`config.mk`:
```
export PLATFORM = asap7
export DESIGN_NAME = adc_responder
export DESIGN_NICKNAME = d
export VERILOG_FILES = /design/src/rtl/adc_responder.sv
export SDC_FILE = /design/constraint.sdc
export NUM_CORES = 1
export LEC_CHECK = 0
export BUFFER_PORTS_ARGS = -buffer_cell BUFx3_ASAP7_75t_R
export CAP_MARGIN = 20
export CORE_MARGIN = 1.2
export CORE_UTILIZATION = 50
export CORNER = TC
export CTS_BUF_LIST = BUFx2_ASAP7_75t_R
export CTS_CLUSTER_SIZE = 12
export DETAILED_ROUTE_END_ITERATION = 6
export PLACE_DENSITY = 0.83
export REMOVE_ABC_BUFFERS = 1
export SYNTH_ARGS = -nofsm -noshare
export SYNTH_HDL_FRONTEND = slang
export SYNTH_SLANG_ARGS = --single-unit
```
`constraint.sdc`:
```
# times in ps, capacitances in fF
create_clock -name clk -period 290 [get_ports clk]
set_input_delay 29 -clock clk [delete_from_list [all_inputs] [get_ports clk]]
set_output_delay 29 -clock clk [all_outputs]
set_load 10 [all_outputs]
```
`src/rtl/adc_responder.sv`:
```
// adc_responder: responder end of a 3-channel 16-bit byte-serial CCD ADC link.
// Serves held RGB pixels byte-by-byte on DATA as the sampler toggles ADCCLK.
// Ports:
//   clk, reset (sync, active-low)
//   pix_valid/pix_ready, red_in/green_in/blue_in : pixel source handshake
//   clr_err                                       : clears sticky flags
//   CDSCLK1, CDSCLK2, ADCCLK                      : interface pins from sampler
//   DATA, conv_done, underrun, proto_err          : byte output and status
module adc_responder #(
  parameter int          SYNC_STAGES = 1,
  parameter logic [15:0] FILL_WORD   = 16'hDEAD,
  parameter logic [7:0]  IDLE_BYTE   = 8'h00
) (
  input  logic        clk,
  input  logic        reset,
  input  logic        pix_valid,
  output logic        pix_ready,
  input  logic [15:0] red_in,
  input  logic [15:0] green_in,
  input  logic [15:0] blue_in,
  input  logic        clr_err,
  input  logic        CDSCLK1,
  input  logic        CDSCLK2,
  input  logic        ADCCLK,
  output logic [7:0]  DATA,
  output logic        conv_done,
  output logic        underrun,
  output logic        proto_err
);

  localparam int LAST = SYNC_STAGES - 1;

  typedef enum logic [1:0] {
    IDLE,
    ACQUIRE,
    READOUT
  } state_e;

  state_e state_q, state_d;

  // {CDSCLK1, CDSCLK2, ADCCLK}
  logic [2:0]  sync_q [SYNC_STAGES];
  logic [1:0]  prev_q;

  logic [47:0] hold_q, hold_d;
  logic        full_q, full_d;
  logic [47:0] shift_q, shift_d;
  logic [2:0]  k_q, k_d;
  logic [7:0]  data_q, data_d;
  logic        done_q, done_d;
  logic        under_q, under_d;
  logic        proto_q, proto_d;

  logic        cds1_lvl;
  logic        cds2_rise, cds2_fall, adc_edge;
  logic        take;
  logic [47:0] load_val;
  logic        under_set, proto_set;

  function automatic logic [7:0] pick(input logic [47:0] w,
                                      input logic [2:0]  k);
    case (k)
      3'd0:    pick = w[47:40];
      3'd1:    pick = w[39:32];
      3'd2:    pick = w[31:24];
      3'd3:    pick = w[23:16];
      3'd4:    pick = w[15:8];
      default: pick = w[7:0];
    endcase
  endfunction

  always_ff @(posedge clk) begin
    if (!reset) begin
      for (int i = 0; i < SYNC_STAGES; i++) sync_q[i] <= '0;
      prev_q <= '0;
    end else begin
      sync_q[0] <= {CDSCLK1, CDSCLK2, ADCCLK};
      for (int i = 1; i < SYNC_STAGES; i++) sync_q[i] <= sync_q[i-1];
      prev_q <= sync_q[LAST][1:0];
    end
  end

  assign cds1_lvl  = sync_q[LAST][2];
  assign cds2_rise = sync_q[LAST][1] & ~prev_q[1];
  assign cds2_fall = ~sync_q[LAST][1] & prev_q[1];
  assign adc_edge  = sync_q[LAST][0] ^ prev_q[0];

  assign take     = pix_valid & ~full_q;
  assign load_val = full_q ? hold_q : {3{FILL_WORD}};

  // state register
  always_ff @(posedge clk) begin
    if (!reset) state_q <= IDLE;
    else        state_q <= state_d;
  end

  // next state
  always_comb begin
    state_d = state_q;
    unique case (state_q)
      IDLE:    if (cds2_rise) state_d = ACQUIRE;
      ACQUIRE: if (cds2_fall) state_d = READOUT;
      READOUT: begin
        if (cds2_rise)                    state_d = ACQUIRE;
        else if (adc_edge && k_q == 3'd5) state_d = IDLE;
      end
      default: state_d = IDLE;
    endcase
  end

  // datapath and outputs
  always_comb begin
    hold_d    = hold_q;
    full_d    = full_q;
    shift_d   = shift_q;
    k_d       = k_q;
    data_d    = data_q;
    done_d    = 1'b0;
    under_set = 1'b0;
    proto_set = cds1_lvl;
    if (take) begin
      hold_d = {red_in, green_in, blue_in};
      full_d = 1'b1;
    end
    unique case (state_q)
      IDLE: begin
        k_d = 3'd0;
        if (adc_edge) proto_set = 1'b1;
        if (adc_edge || cds2_rise) data_d = IDLE_BYTE;
      end
      ACQUIRE: begin
        if (cds2_fall) begin
          shift_d = load_val;
          if (full_q) full_d = 1'b0;
          else        under_set = 1'b1;
          // same-cycle ADCCLK edge reads byte 0 from the value being loaded
          if (adc_edge) begin
            data_d = pick(load_val, 3'd0);
            k_d    = 3'd1;
          end else begin
            k_d    = 3'd0;
          end
        end else if (adc_edge) begin
          proto_set = 1'b1;
        end
      end
      READOUT: begin
        if (cds2_rise) begin
          proto_set = 1'b1;
          data_d    = IDLE_BYTE;
          k_d       = 3'd0;
        end else if (adc_edge) begin
          data_d = pick(shift_q, k_q);
          if (k_q == 3'd5) begin
            done_d = 1'b1;
            k_d    = 3'd0;
          end else begin
            k_d    = k_q + 3'd1;
          end
        end
      end
      default: ;
    endcase
    under_d = under_set | (under_q & ~clr_err);
    proto_d = proto_set | (proto_q & ~clr_err);
  end

  always_ff @(posedge clk) begin
    if (!reset) begin
      hold_q  <= '0;
      full_q  <= 1'b0;
      shift_q <= '0;
      k_q     <= '0;
      data_q  <= IDLE_BYTE;
      done_q  <= 1'b0;
      under_q <= 1'b0;
      proto_q <= 1'b0;
    end else begin
      hold_q  <= hold_d;
      full_q  <= full_d;
      shift_q <= shift_d;
      k_q     <= k_d;
      data_q  <= data_d;
      done_q  <= done_d;
      under_q <= under_d;
      proto_q <= proto_d;
    end
  end

  assign pix_ready = ~full_q;
  assign DATA      = data_q;
  assign conv_done = done_q;
  assign underrun  = under_q;
  assign proto_err = proto_q;

endmodule

```
`asap7_excerpts/config.mk`:
```
# Some lines of asap7/config.mk
# The design's config.mk overrides what is set with ?=.
export DONT_USE_CELLS          = *x1p*_ASAP7* *xp*_ASAP7*
export DONT_USE_CELLS          += SDF* ICG*
export MIN_ROUTING_LAYER       ?= M2
export MIN_CLK_ROUTING_LAYER   ?= M4
export MAX_ROUTING_LAYER       ?= M7
```
`asap7_excerpts/tech.lef`:
```
# Some lines of asap7/lef/asap7_tech_1x_201209.lef
LAYER M2
  TYPE ROUTING ;
  DIRECTION HORIZONTAL ;
  WIDTH 0.018 ;
  PITCH 0.045 0.036 ;
END M2
LAYER M3
  TYPE ROUTING ;
  DIRECTION VERTICAL ;
  PITCH 0.036 ;
  WIDTH 0.018 ;
END M3
LAYER M4
  TYPE ROUTING ;
  DIRECTION HORIZONTAL ;
  PITCH 0.048 ;
  WIDTH 0.024 ;
END M4
LAYER M5
  TYPE ROUTING ;
  DIRECTION VERTICAL ;
  PITCH 0.048 ;
  WIDTH 0.024 ;
END M5
LAYER M6
  TYPE ROUTING ;
  DIRECTION HORIZONTAL ;
  PITCH 0.064 ;
  WIDTH 0.032 ;
END M6
LAYER M7
  TYPE ROUTING ;
  DIRECTION VERTICAL ;
  PITCH 0.064 ;
  WIDTH 0.032 ;
  TYPE ROUTING ;
  DIRECTION VERTICAL ;
END M7
# Some lines of asap7/lef/asap7sc7p5t_28_R_1x_220121a.lef
SITE asap7sc7p5t
  CLASS CORE ;
  SIZE 0.054 BY 0.270 ;
END asap7sc7p5t
```
`asap7_excerpts/setRC.tcl`:
```
# Some lines of asap7/setRC.tcl
# Resistance in kohm and capacitance in fF, per um of wire. Final timing uses extracted values instead.
set_layer_rc -layer M2 -resistance 4.62311E-02 -capacitance 1.84542E-01
set_layer_rc -layer M3 -resistance 3.63251E-02 -capacitance 1.53955E-01
set_layer_rc -layer M4 -resistance 2.03083E-02 -capacitance 1.89434E-01
set_layer_rc -layer M5 -resistance 1.93005E-02 -capacitance 1.71593E-01
set_layer_rc -layer M6 -resistance 1.18619E-02 -capacitance 1.76146E-01
set_layer_rc -layer M7 -resistance 1.25311E-02 -capacitance 1.47030E-01
set_wire_rc -signal -resistance 3.23151E-02 -capacitance 1.73323E-01
set_wire_rc -clock -resistance 5.13971E-02 -capacitance 1.44549E-01
```
`asap7_excerpts/cells.lib`:
```
/* Excerpt of the cell library that the flow read, with its values unchanged. Cells: for some kinds
   of gate, the type with the most instances after synthesis (run 1). It also covers part of the
   worst setup path after layout (run 1). Delay tables are given for some arcs of that path, cut to
   the rows and columns near its slews and loads. Of an arc's conditions, only those that set its
   delay on the path are kept. The other tables are samples, cut to their first index points. Units
   and nominal conditions, the same in each file, are given once. Everything else is left out. */
/* asap7/lib/NLDM/asap7sc7p5t_INVBUF_RVT_TT_nldm_220122.lib.gz */
library (asap7sc7p5t_INVBUF_RVT_TT_nldm_211120) {
  delay_model : table_lookup;
  capacitive_load_unit (1,ff);
  leakage_power_unit : "1pW";
  time_unit : "1ps";
  voltage_unit : "1V";
  nom_temperature : 25;
  nom_voltage : 0.7;
  operating_conditions (PVT_0P7V_25C) {
    process : 1;
    temperature : 25;
    voltage : 0.7;
  }
  lu_table_template (delay_template_7x7_x1) {
    variable_1 : input_net_transition;
    variable_2 : total_output_net_capacitance;
  }
  cell (BUFx6f_ASAP7_75t_R) {
    area : 0.1458;
    pin (Y) {
      direction : output;
      function : "A";
      timing () {
        related_pin : "A";
        timing_sense : positive_unate;
        timing_type : combinational;
        cell_fall (delay_template_7x7_x1) {
          index_1 ("20, 40, 80");
          index_2 ("11.52, 23.04, 46.08");
          values ( \
            "27.2467, 33.9522, 46.7578", \
            "33.501, 40.2615, 53.0502", \
            "42.1747, 49.1103, 61.9839" \
          );
        }
      }
    }
    pin (A) {
      direction : input;
      capacitance : 1.20287;
    }
  }
  cell (INVx1_ASAP7_75t_R) {
    area : 0.04374;
    leakage_power () {
      value : 51.1588;
    }
    pin (Y) {
      direction : output;
      function : "!A";
      timing () {
        related_pin : "A";
        timing_sense : negative_unate;
        timing_type : combinational;
        cell_fall (delay_template_7x7_x1) {
          index_1 ("40, 80");
          index_2 ("1.44, 2.88");
          values ( \
            "17.8226, 24.5832", \
            "23.7179, 33.1966" \
          );
        }
      }
    }
    pin (A) {
      direction : input;
      capacitance : 0.619928;
    }
  }
}
/* asap7/lib/NLDM/asap7sc7p5t_OA_RVT_TT_nldm_211120.lib.gz */
library (asap7sc7p5t_OA_RVT_TT_nldm_211120) {
  lu_table_template (delay_template_7x7_x1) {
    variable_1 : input_net_transition;
    variable_2 : total_output_net_capacitance;
  }
  power_lut_template (power_template_7x7_x1) {
    variable_1 : input_transition_time;
    variable_2 : total_output_net_capacitance;
  }
  cell (OA211x2_ASAP7_75t_R) {
    area : 0.11664;
    leakage_power () {
      value : 158.446;
    }
    pin (Y) {
      direction : output;
      function : "(A1 * B * C) + (A2 * B * C)";
      internal_power () {
        related_pin : "C";
        when : "(!A1 * A2 * B)";
        rise_power (power_template_7x7_x1) {
          index_1 ("5, 10, 20");
          index_2 ("1.44, 2.88");
          values ( \
            "0.182451, 0.188444", \
            "0.18054, 0.186668", \
            "0.179179, 0.184837" \
          );
        }
      }
    }
    pin (A1) {
      direction : input;
      capacitance : 0.488092;
    }
    pin (A2) {
      direction : input;
      capacitance : 0.516908;
    }
    pin (B) {
      direction : input;
      capacitance : 0.393812;
    }
    pin (C) {
      direction : input;
      capacitance : 0.404454;
    }
  }
  cell (OAI21x1_ASAP7_75t_R) {
    area : 0.11664;
    pin (Y) {
      direction : output;
      function : "(!A1 * !A2) + (!B)";
      timing () {
        related_pin : "B";
        timing_sense : negative_unate;
        timing_type : combinational;
        when : "(!A1 * A2)";
        cell_rise (delay_template_7x7_x1) {
          index_1 ("10, 20");
          index_2 ("0.72, 1.44");
          values ( \
            "7.60253, 9.22537", \
            "10.0604, 12.2765" \
          );
        }
      }
    }
    pin (A1) {
      direction : input;
      capacitance : 1.1124;
    }
    pin (A2) {
      direction : input;
      capacitance : 0.952497;
    }
    pin (B) {
      direction : input;
      capacitance : 1.25069;
    }
  }
}
/* asap7/lib/NLDM/asap7sc7p5t_SEQ_RVT_TT_nldm_220123.lib */
library (asap7sc7p5t_SEQ_RVT_TT_nldm_220123) {
  lu_table_template (delay_template_7x7) {
    variable_1 : input_net_transition;
    variable_2 : total_output_net_capacitance;
  }
  power_lut_template (passive_power_template_7x1) {
    variable_1 : input_transition_time;
  }
  cell (DFFHQNx1_ASAP7_75t_R) {
    area : 0.2916;
    leakage_power () {
      value : 229.737;
    }
    pin (QN) {
      direction : output;
      function : "IQN";
      timing () {
        related_pin : "CLK";
        timing_sense : non_unate;
        timing_type : rising_edge;
        cell_rise (delay_template_7x7) {
          index_1 ("20, 40, 80");
          index_2 ("1.44, 2.88, 5.76");
          values ( \
            "56.7494, 64.6866, 77.9935", \
            "62.1524, 70.0953, 83.3979", \
            "69.5804, 77.5282, 90.8352" \
          );
        }
      }
    }
    pin (CLK) {
      direction : input;
      capacitance : 0.474736;
      internal_power () {
        when : "(!D * !QN)";
        fall_power (passive_power_template_7x1) {
          index_1 ("5, 10");
          values ( \
            "0.573837, 0.570405" \
          );
        }
      }
    }
    pin (D) {
      direction : input;
      capacitance : 0.558822;
    }
    ff (IQN,IQNN) {
      clocked_on : "CLK";
      next_state : "!D";
    }
  }
}
/* asap7/lib/NLDM/asap7sc7p5t_SIMPLE_RVT_TT_nldm_211120.lib.gz */
library (asap7sc7p5t_SIMPLE_RVT_TT_nldm_211120) {
  lu_table_template (delay_template_7x7_x1) {
    variable_1 : input_net_transition;
    variable_2 : total_output_net_capacitance;
  }
  cell (AND2x2_ASAP7_75t_R) {
    area : 0.08748;
    pin (Y) {
      direction : output;
      function : "(A * B)";
      timing () {
        related_pin : "B";
        timing_sense : positive_unate;
        timing_type : combinational;
        cell_rise (delay_template_7x7_x1) {
          index_1 ("10, 20, 40, 80");
          index_2 ("1.44, 2.88");
          values ( \
            "21.042, 24.6474", \
            "24.0901, 27.6689", \
            "29.1856, 32.8519", \
            "35.9253, 39.6315" \
          );
        }
      }
    }
    pin (A) {
      direction : input;
      capacitance : 0.483326;
    }
    pin (B) {
      direction : input;
      capacitance : 0.526322;
    }
  }
  cell (NAND2x1_ASAP7_75t_R) {
    area : 0.08748;
    leakage_power () {
      value : 91.2355;
    }
    pin (Y) {
      direction : output;
      function : "(!A) + (!B)";
    }
    pin (A) {
      direction : input;
      capacitance : 0.990183;
    }
    pin (B) {
      direction : input;
      capacitance : 0.990331;
    }
  }
  cell (OR3x1_ASAP7_75t_R) {
    area : 0.08748;
    leakage_power () {
      value : 98.7865;
    }
    pin (Y) {
      direction : output;
      function : "(A) + (B) + (C)";
    }
    pin (A) {
      direction : input;
      capacitance : 0.591509;
    }
    pin (B) {
      direction : input;
      capacitance : 0.553062;
    }
    pin (C) {
      direction : input;
      capacitance : 0.553348;
    }
  }
  cell (OR4x1_ASAP7_75t_R) {
    area : 0.10206;
    pin (Y) {
      direction : output;
      function : "(A) + (B) + (C) + (D)";
      timing () {
        related_pin : "A";
        timing_sense : positive_unate;
        timing_type : combinational;
        cell_fall (delay_template_7x7_x1) {
          index_1 ("20, 40, 80");
          index_2 ("0.72, 1.44, 2.88");
          values ( \
            "34.8746, 38.9533, 45.5377", \
            "40.6072, 44.657, 51.1899", \
            "49.3428, 53.5045, 60.4767" \
          );
        }
      }
    }
    pin (A) {
      direction : input;
      capacitance : 0.596175;
    }
    pin (B) {
      direction : input;
      capacitance : 0.551855;
    }
    pin (C) {
      direction : input;
      capacitance : 0.547777;
    }
    pin (D) {
      direction : input;
      capacitance : 0.567232;
    }
  }
}
```
# Use of the excerpt's cells after synthesis (run 1)
# cell n area_um2
set synth_cell_usage {}
lappend synth_cell_usage {DFFHQNx1 118 34.409}
lappend synth_cell_usage {OA211x2 95 11.081}
lappend synth_cell_usage {NAND2x1 81 7.086}
lappend synth_cell_usage {INVx1 74 3.237}
lappend synth_cell_usage {OR3x1 41 3.587}
lappend synth_cell_usage {AND2x2 27 2.362}
lappend synth_cell_usage {OAI21x1 20 2.333}
lappend synth_cell_usage {BUFx6f 3 0.437}
lappend synth_cell_usage {OR4x1 1 0.102}
lappend synth_cell_usage {{types not in the excerpt (23)} 111 11.285}
lappend synth_cell_usage {total 571 75.918}

# Worst setup path after layout (run 1), arc by arc
# Loads are pin plus wire capacitance. Wire resistance can move a delay away from a plain table lookup.
dict set report layout_launch {
  path_kind {reg-to-reg}
  launch_clock_arrival_ps 79.3
}
# cell arc edge_in_out input_wire_delay_ps in_slew_ps output_load_fF arc_delay_ps
set layout_arcs {}
lappend layout_arcs {DFFHQNx1 CLK->QN rise->rise 0.0 31.4 4.01 72.9}
lappend layout_arcs {INVx1 A->Y rise->fall 0.2 47.7 2.10 22.2}
lappend layout_arcs {OR4x1 A->Y fall->fall 0.2 25.8 1.96 42.9}
lappend layout_arcs {BUFx6f A->Y fall->fall 0.1 23.4 25.07 28.0}
lappend layout_arcs {OR3x1 C->Y fall->fall 17.8 65.1 1.37 41.5}
lappend layout_arcs {OAI21x1 B->Y fall->rise 0.1 17.3 0.67 9.3}
lappend layout_arcs {AND2x2 B->Y rise->rise 0.1 21.9 0.60 22.5}
dict set report layout_path_end {
  arrival_time_ps 337.1
  required_ps 356.5
  slack_ps 19.4
}

==> results of run 1 <==
[power by group]
group / switching [mW] / total [mW] / leakage, nW / internal (mW)
logic: 0.0821 / 0.168 / 56.7 / 0.0861
clock network: 0.167 / 0.252 / 1.98 / 0.0852
registers: 0.0191 / 0.529 / 26.3 / 0.510
total: 0.268 / 0.949 / 85.0 / 0.681
[through the flow]
step	hold slack (ps)	util	setup WS (ps)
global placement	50.64	0.5527	35.69
finish	8.919	0.6214	19.44
floorplan	30.85	-	-387.3
CTS	1.374	0.6193	11.97
detailed placement	50.54	0.5527	28.29
global route	0.01717	0.6214	8.420
[what timing repair did]
item	4_1_cts	5_1_grt
endpoints found under the hold margin	53	4
gates resized for setup	0	1
setup buffers	0	0
setup endpoints to repair	0	1
hold buffers	107	4
[flip-flops by register name, indices dropped and copies added (netlist names), 2 cells and up]
name and flops:
DATA 8, state_q 2, k_q 3, hold_q 48, prev_q 2, sync_q 3
shift_q 48
[per-layer routing]
metal  track usage  share of wire
M4         0.03248          0.090
M6               0              0
M3          0.1629           0.49
M2          0.1784           0.39
M7               0              0
M5         0.02448          0.031
[placed cells by master, fill, tap and decap left out, types with 2 or more instances in the layout]
| master | count |
|---|---|
| DFFHQNx1 | 118 |
| INVx1 | 74 |
| AOI221x1 | 2 |
| OA21x2 | 11 |
| BUFx6f | 3 |
| OA222x2 | 2 |
| AO21x1 | 8 |
| NAND2x1 | 81 |
| INVx2 | 6 |
| OAI21x1 | 20 |
| OR3x1 | 41 |
| NOR2x1 | 6 |
| OA211x2 | 95 |
| AO32x1 | 5 |
| BUFx2 | 134 |
| AND2x2 | 27 |
| OAI22x1 | 3 |
| AO221x1 | 5 |
| BUFx3 | 77 |
| INVx3 | 2 |
| AND3x1 | 5 |
| AOI22x1 | 5 |
| AOI21x1 | 5 |
[area by class of cell]
type,count,area share
multi-input combinational,331,0.3730
sequential,118,0.3718
timing repair buffer,193,0.1684
inverter,75,0.03560
tap,90,0.02836
clock buffer,23,0.01812
clock inverter,7,0.004726
[final timing paths]
check	to	slack (ps)	depth (start not counted)
min reg2reg	prev_q[0]	67	2
max	shift_q[33]	19	6
min	hold_q[22]	9	4
max reg2reg	shift_q[33]	19	6
[kinds of logic (layout without fill, tap and decap cells)]
family | after synthesis | count (layout) | synth area share
simple gates | 166 | 166 | 0.1936
xor+xnor | 1 | 1 | 0.002113
buf+inv | 122 | 298 | 0.09199
compound gates | 164 | 164 | 0.2591
flops | 118 | 118 | 0.4532
[worst reg2reg max path, stage by stage (launching register included)]
cell      delay (ps)
DFFHQNx1          73
INVx1             22
OR4x1             43
BUFx6f            28
OR3x1             59
OAI21x1            9
AND2x2            23
==> summary.md, run 1 <==
| Metric | Value |
|---|---|
| Status | `finished clean` |
| Static leakage | `84.96 nW` |
| Via Count | `between 5000 and 6000` |
| First-pass GRT wire length | `2.325 mm` |
| Buf/Inv on CP | `2` |
| Final Critical Period | `270.6 ps` |
| Synth warn | `1` |
| Wl on M2 | `542 µm` |
| Crit path kind | `flip-flop to flip-flop` |
| Worst endpoint required time | `357 ps` |
| Residual DRC | `0` |
| M3 WL | `683 µm` |
| Design area | `92.55 µm²` |
| Vias in the first global route | `5368` |
| CTS sink cnt | `118` |
| Post-synth cell types | `32` |
| Clock skew | `6.478 ps` |
| Max IR drop VDD | `around 2700 µV` |
| Max Freq | `3.696 GHz` |
| CP max-delay cell | `DFFHQNx1` |
| Core ar. | `148.9 µm²` |
| Number of DRC markers in iteration 0 | `around 150` |
| Routed len/inst | `approximately 1.7 µm` |
| Clock Pin Slew Worst Setup and Hold Paths | `31 ps` |
| # nets final | `791` |
| Crit. Startpoint | `state_q[1]` |
| Synthesized cell area | `75.92 µm²` |
| Footprint of the multi-input gates | `34.53 µm²` |
| Drt total wl | `1.395 mm` |
| MaxCap Viol Count | `0` |
| Beginning of the worst hold path | `green_in[6]` |
| Area leader, netlist | `DFFHQNx1` |
| Hpwl dp | `917.3 µm` |
| Final setup viols | `0` |
| Startpoint Class | `flip-flop` |
| Final setup TNS | `0 ps` |
| Pin count of the biggest net entering global routing | `119` |
| Placed Cells | `a little under 700` |
| Area growth from synthesis to layout | `21.91%` |
| Final Power | `949.3 µW` |
| RR Startpoint | `state_q[1]` |
| Share of cells above drive strength 1 | `0.4900` |
| RSZ-0062 raised after global routing | `no` |
| # rows | `45` |
| CP delay by family, top | `simple AND/OR/NAND/NOR gates` |
| Synth cell count leaders | `118 x DFFHQNx1, 95 x OA211x2, 81 x NAND2x1` |
| Die ar. | `216.7 µm²` |
| Chip Height | `~15 µm` |
| Most frequent cell after synthesis | `DFFHQNx1` |
| Fill count | `765` |
| Vias/cell | `6.571` |
| Mean Syn Cell Area | `0.1330 µm²` |
| Flops & latches, synth | `118` |
| Cell Chain, Critical Path | `INVx1, OR4x1, BUFx6f, OR3x1, OAI21x1, AND2x2` |
| TritonRoute pass-1 iters | `4` |
| H-tree depth | `4` |
| Die Span X | `between 10 and 15 µm` |
| CP Capture Type | `flip-flop` |
| Ports | `67` |
| Antenna diodes | `0` |
| Routed M4 length | `126 µm` |
| Actual slew at the worst max-slew pin | `141.8 ps` |
| Worst EP arrival | `337 ps` |
| FFs w/ async S/R, synth | `0` |
| PortBufs | `66` |
| Total track usage | `0.08168` |
| Final non-filler cell total | `837` |
| Power per cell area | `10260 nW/µm²` |
| GP Congestion | `0.5512` |
| Starting Density | `0.5097` |
| Final period util | `0.9330` |
| CTS tree | `built` |
| Max Buffers Root-to-Sink | `2` |
| Syn Inst Count | `around 570` |
| Global route overflow | `0` |
| Root buf cell | `BUFx2` |
| CTS Buf Count | `17` |
| Share of the synthesized area in the top cell type | `0.4532` |
| Latest clock arrival within the worst-skew pair | `80 ps` |
| Top FF cell, synth | `DFFHQNx1` |
| CP peak stage delay | `between 70 and 80 ps` |
| Max_slew headroom | `0.5569` |
| DRT antenna net count | `0` |
| FF+latch area | `~34 µm²` |
| Hold Crit Class | `input pin to flip-flop` |
| Placed Area | `~82 µm²` |
| CP max FO | `34` |
| Slew Limit Fails | `0` |
| Register area share after synthesis | `0.4532` |
| Final hold vios | `0` |
| Ranking of synthesized cells by area | `DFFHQNx1 45%, OA211x2 15%, NAND2x1 9.3%` |
Note: power is estimated with default switching activity, not from simulation.
==> run 2: changes to the inputs <==
--- a/config.mk
+++ b/config.mk
@@ -7,6 +7,7 @@
 export LEC_CHECK = 0
 export BUFFER_PORTS_ARGS = -buffer_cell BUFx3_ASAP7_75t_R
 export CAP_MARGIN = 20
+export CORE_ASPECT_RATIO = 1.1
 export CORE_MARGIN = 1.2
 export CORE_UTILIZATION = 50
 export CORNER = TC
==> run 2 against run 1 <==
Net effect:
- power up 0.50%
- final cell count up 0.84%
- sequential cell count unchanged
- setup slack worse by 13 ps
- largest power group unchanged
- die area about the same
- highest routed layer unchanged
- sequential share of layout area down 0.082 points
- combinational power about the same
==> summary.md, run 2 (synthesis results as in run 1) <==
| Metric | Value |
|---|---|
| Status | `finished clean (unchanged)` |
| Crit path kind | `flip-flop to flip-flop (unchanged)` |
| Hold Crit Class | `input pin to flip-flop (unchanged)` |
| Placed Cells | `698 (was 696)` |
| Fill count | `713 (was 765)` |
| CTS tree | `built (unchanged)` |
| Placed Area | `82.20 µm² (was 82.32 µm²)` |
| Worst R2R End | `shift_q[28] (was shift_q[33])` |
| Static leakage | `84.80 nW (was 84.96 nW)` |
| Final Critical Period | `283.6 ps (was 270.6 ps)` |
| Startpoint Class | `flip-flop (unchanged)` |
| CP Capture Type | `flip-flop (unchanged)` |
| Worst reg-to-reg setup slack | `6 ps (was 19 ps)` |
| CTS sink cnt | `118 (unchanged)` |
| Root buf cell | `BUFx2 (unchanged)` |
| Worst EP arrival | `351 ps (was 337 ps)` |
| Total track usage | `0.08113 (was 0.08168)` |
| Final hold vios | `0 (unchanged)` |
| Antenna diodes | `0 (unchanged)` |
| Final period util | `0.9779 (was 0.9330)` |
| Commonest non-fill, non-tap cell in the layout | `BUFx2 (unchanged)` |
| Sequential fraction of design power | `0.555 (was 0.557)` |
| Routed len/inst | `1.658 µm (was 1.667 µm)` |
| Vias/cell | `6.603 (was 6.571)` |
| Clock Pin Slew Worst Setup and Hold Paths | `34 ps (was 31 ps)` |
| P_sw | `277.6 µW (was 268.2 µW)` |
| Clock skew | `6.909 ps (was 6.478 ps)` |
| CP peak stage delay | `73 ps (about the same)` |
| Via Count | `5573 (was 5500)` |
| Core ar. | `148.0 µm² (was 148.9 µm²)` |
| Drt total wl | `1.399 mm (was 1.395 mm)` |
| Ports | `67 (unchanged)` |
| Number of DRC markers in iteration 0 | `177 (was 151)` |
| Residual DRC | `0 (unchanged)` |
| Final non-filler cell total | `844 (was 837)` |
| CP endpoint | `shift_q[28] (was shift_q[33])` |
| CTS Buf Count | `17 (unchanged)` |
| Comb pwr share | `0.176 (was 0.177)` |
| Final setup viols | `0 (unchanged)` |
| Design area | `92.76 µm² (was 92.55 µm²)` |
| Share of cells above drive strength 1 | `0.4920 (was 0.4900)` |
| Worst endpoint required time | `357 ps (about the same)` |
| Vias in the first global route | `5331 (was 5368)` |
| Beginning of the worst hold path | `green_in[6] (unchanged)` |
| RR Startpoint | `state_q[0] (was state_q[1])` |
| Chip Height | `15.32 µm (was 14.72 µm)` |
| Actual slew at the worst max-slew pin | `134.2 ps (was 141.8 ps)` |
| CP max-delay cell | `DFFHQNx1 (unchanged)` |
| GP Congestion | `0.5617 (was 0.5512)` |
| CTS resizes | `0 (unchanged)` |
| Max_slew headroom | `0.5806 (was 0.5569)` |
| Die ar. | `216.8 µm² (was 216.7 µm²)` |
| Buf/Inv on CP | `2 (unchanged)` |
| Max Buffers Root-to-Sink | `2 (unchanged)` |
| Finished Core Util | `0.6267 (was 0.6214)` |
| Pin count of the biggest net entering global routing | `58 (was 119)` |
| Power per cell area | `10290 nW/µm² (was 10260 nW/µm²)` |
| Starting Density | `0.5129 (was 0.5097)` |
| Latest clock arrival within the worst-skew pair | `81 ps (was 80 ps)` |
| Switching share of power | `0.2909 (was 0.2826)` |
| Slew Limit Fails | `0 (unchanged)` |
| Area growth from synthesis to layout | `22.18% (was 21.91%)` |
| Die Span X | `14.15 µm (was 14.72 µm)` |
| PortBufs | `66 (unchanged)` |
| CP max FO | `42 (was 34)` |
| Most frequent cells in the layout | `134 x BUFx2, 118 x DFFHQNx1, 95 x OA211x2 (unchanged)` |
| # nets final | `792 (was 791)` |
| RSZ-0062 raised after global routing | `no (unchanged)` |
| Max Freq | `3.526 GHz (was 3.696 GHz)` |
| Cell Chain, Critical Path | `INVx1, AND2x2, AND3x1, BUFx6f, OA211x2 (was INVx1, OR4x1, BUFx6f, OR3x1, OAI21x1, AND2x2)` |
| CP delay by family, top | `flip-flops (was simple AND/OR/NAND/NOR gates)` |
| H-tree depth | `4 (unchanged)` |
| Power Internal | `676.4 µW (was 681.0 µW)` |
| Global route overflow | `0 (unchanged)` |
| MaxCap Viol Count | `0 (unchanged)` |
| Hpwl dp | `934.6 µm (was 917.3 µm)` |
| # rows | `47 (was 45)` |
| TritonRoute pass-1 iters | `4 (unchanged)` |
| DRT antenna net count | `0 (unchanged)` |
| Max IR drop VDD | `2888 µV (was 2745 µV)` |
| Clk network pwr share | `0.270 (was 0.266)` |
| Crit. Startpoint | `state_q[0] (was state_q[1])` |
| WP depth | `5 (was 6)` |
| R2r worst-path depth | `5 (was 6)` |
| First-pass GRT wire length | `2.297 mm (was 2.325 mm)` |
[run 2: cell count changes in the layout (fill, tap and decap cells not counted)]
cell | previous run | this run
BUFx3 | 77 | 76
INVx4 | 0 | 2
BUFx6f | 3 | 4
BUFx10 | 1 | 0
INVx2 | 6 | 9
BUFx4f | 1 | 0
[run 2: metrics by stage]
stage | total power [mW] | worst slack (ps) | TNS (ps) | hold WS [ps]
global placement | 0.6882 | 32.44 | 0 | 50.65
detailed placement | 0.6902 | 28.97 | 0 | 50.60
CTS | 0.9552 | 23.71 | 0 | 3.605
global route | 0.9804 | 16.02 | 0 | 0.001034
finish | 0.9540 | 6.399 | 0 | 8.355
floorplan | 0.6547 | -387.3 | -22323 | 30.85
[run 2: layout make-up]
class | count | area (µm²) | area share
timing repair buffer | 194 | 15.54 | 0.1676
tap | 94 | 2.741 | 0.02955
clock inverter | 12 | 0.7873 | 0.008488
inverter | 75 | 3.295 | 0.03552
clock buffer | 20 | 1.458 | 0.01572
sequential | 118 | 34.41 | 0.3710
multi-input combinational | 331 | 34.53 | 0.3722
[run 2: worst min-delay path by stage]
stage,end,slack [ps],cells past startpoint
2_1_floorplan,conv_done,31,1
3_3_place_gp,sync_q[0][2],51,2
3_5_place_dp,sync_q[0][0],51,2
4_1_cts,hold_q[30],4,4
5_1_grt,hold_q[14],0.001,4
6_report,hold_q[22],8,4
[run 2: worst register-to-register path: cells and delay by family, from the launching register on]
kind                   cells  stage delay, ps
AO/OA/AOI/OAI              1              71
buffers and inverters      2              52
flip-flops                 1              73
AND/OR/NAND/NOR            2              74
[run 2: layer usage]
metal | wire length (µm) | track usage
M4 | 122 | 0.02392
M6 | 0 | 0
M7 | 0 | 0
M2 | 521 | 0.1701
M3 | 702 | 0.1695
M5 | 54 | 0.03109
[run 2: timing repair]
item / 4_1_cts / 5_1_grt
setup buffers: 0 / 0
endpoints found under the hold margin: 56 / 5
hold buffers: 109 / 5
[run 2: power by group through the flow]
stage / registers (mW) / clock network, mW / logic (mW)
6_report: 0.529 / 0.257 / 0.168
5_1_grt: 0.530 / 0.275 / 0.175
4_1_cts: 0.529 / 0.260 / 0.166
3_5_place_dp: 0.549 / 0 / 0.141
3_3_place_gp: 0.549 / 0 / 0.139
2_1_floorplan: 0.553 / 0 / 0.102
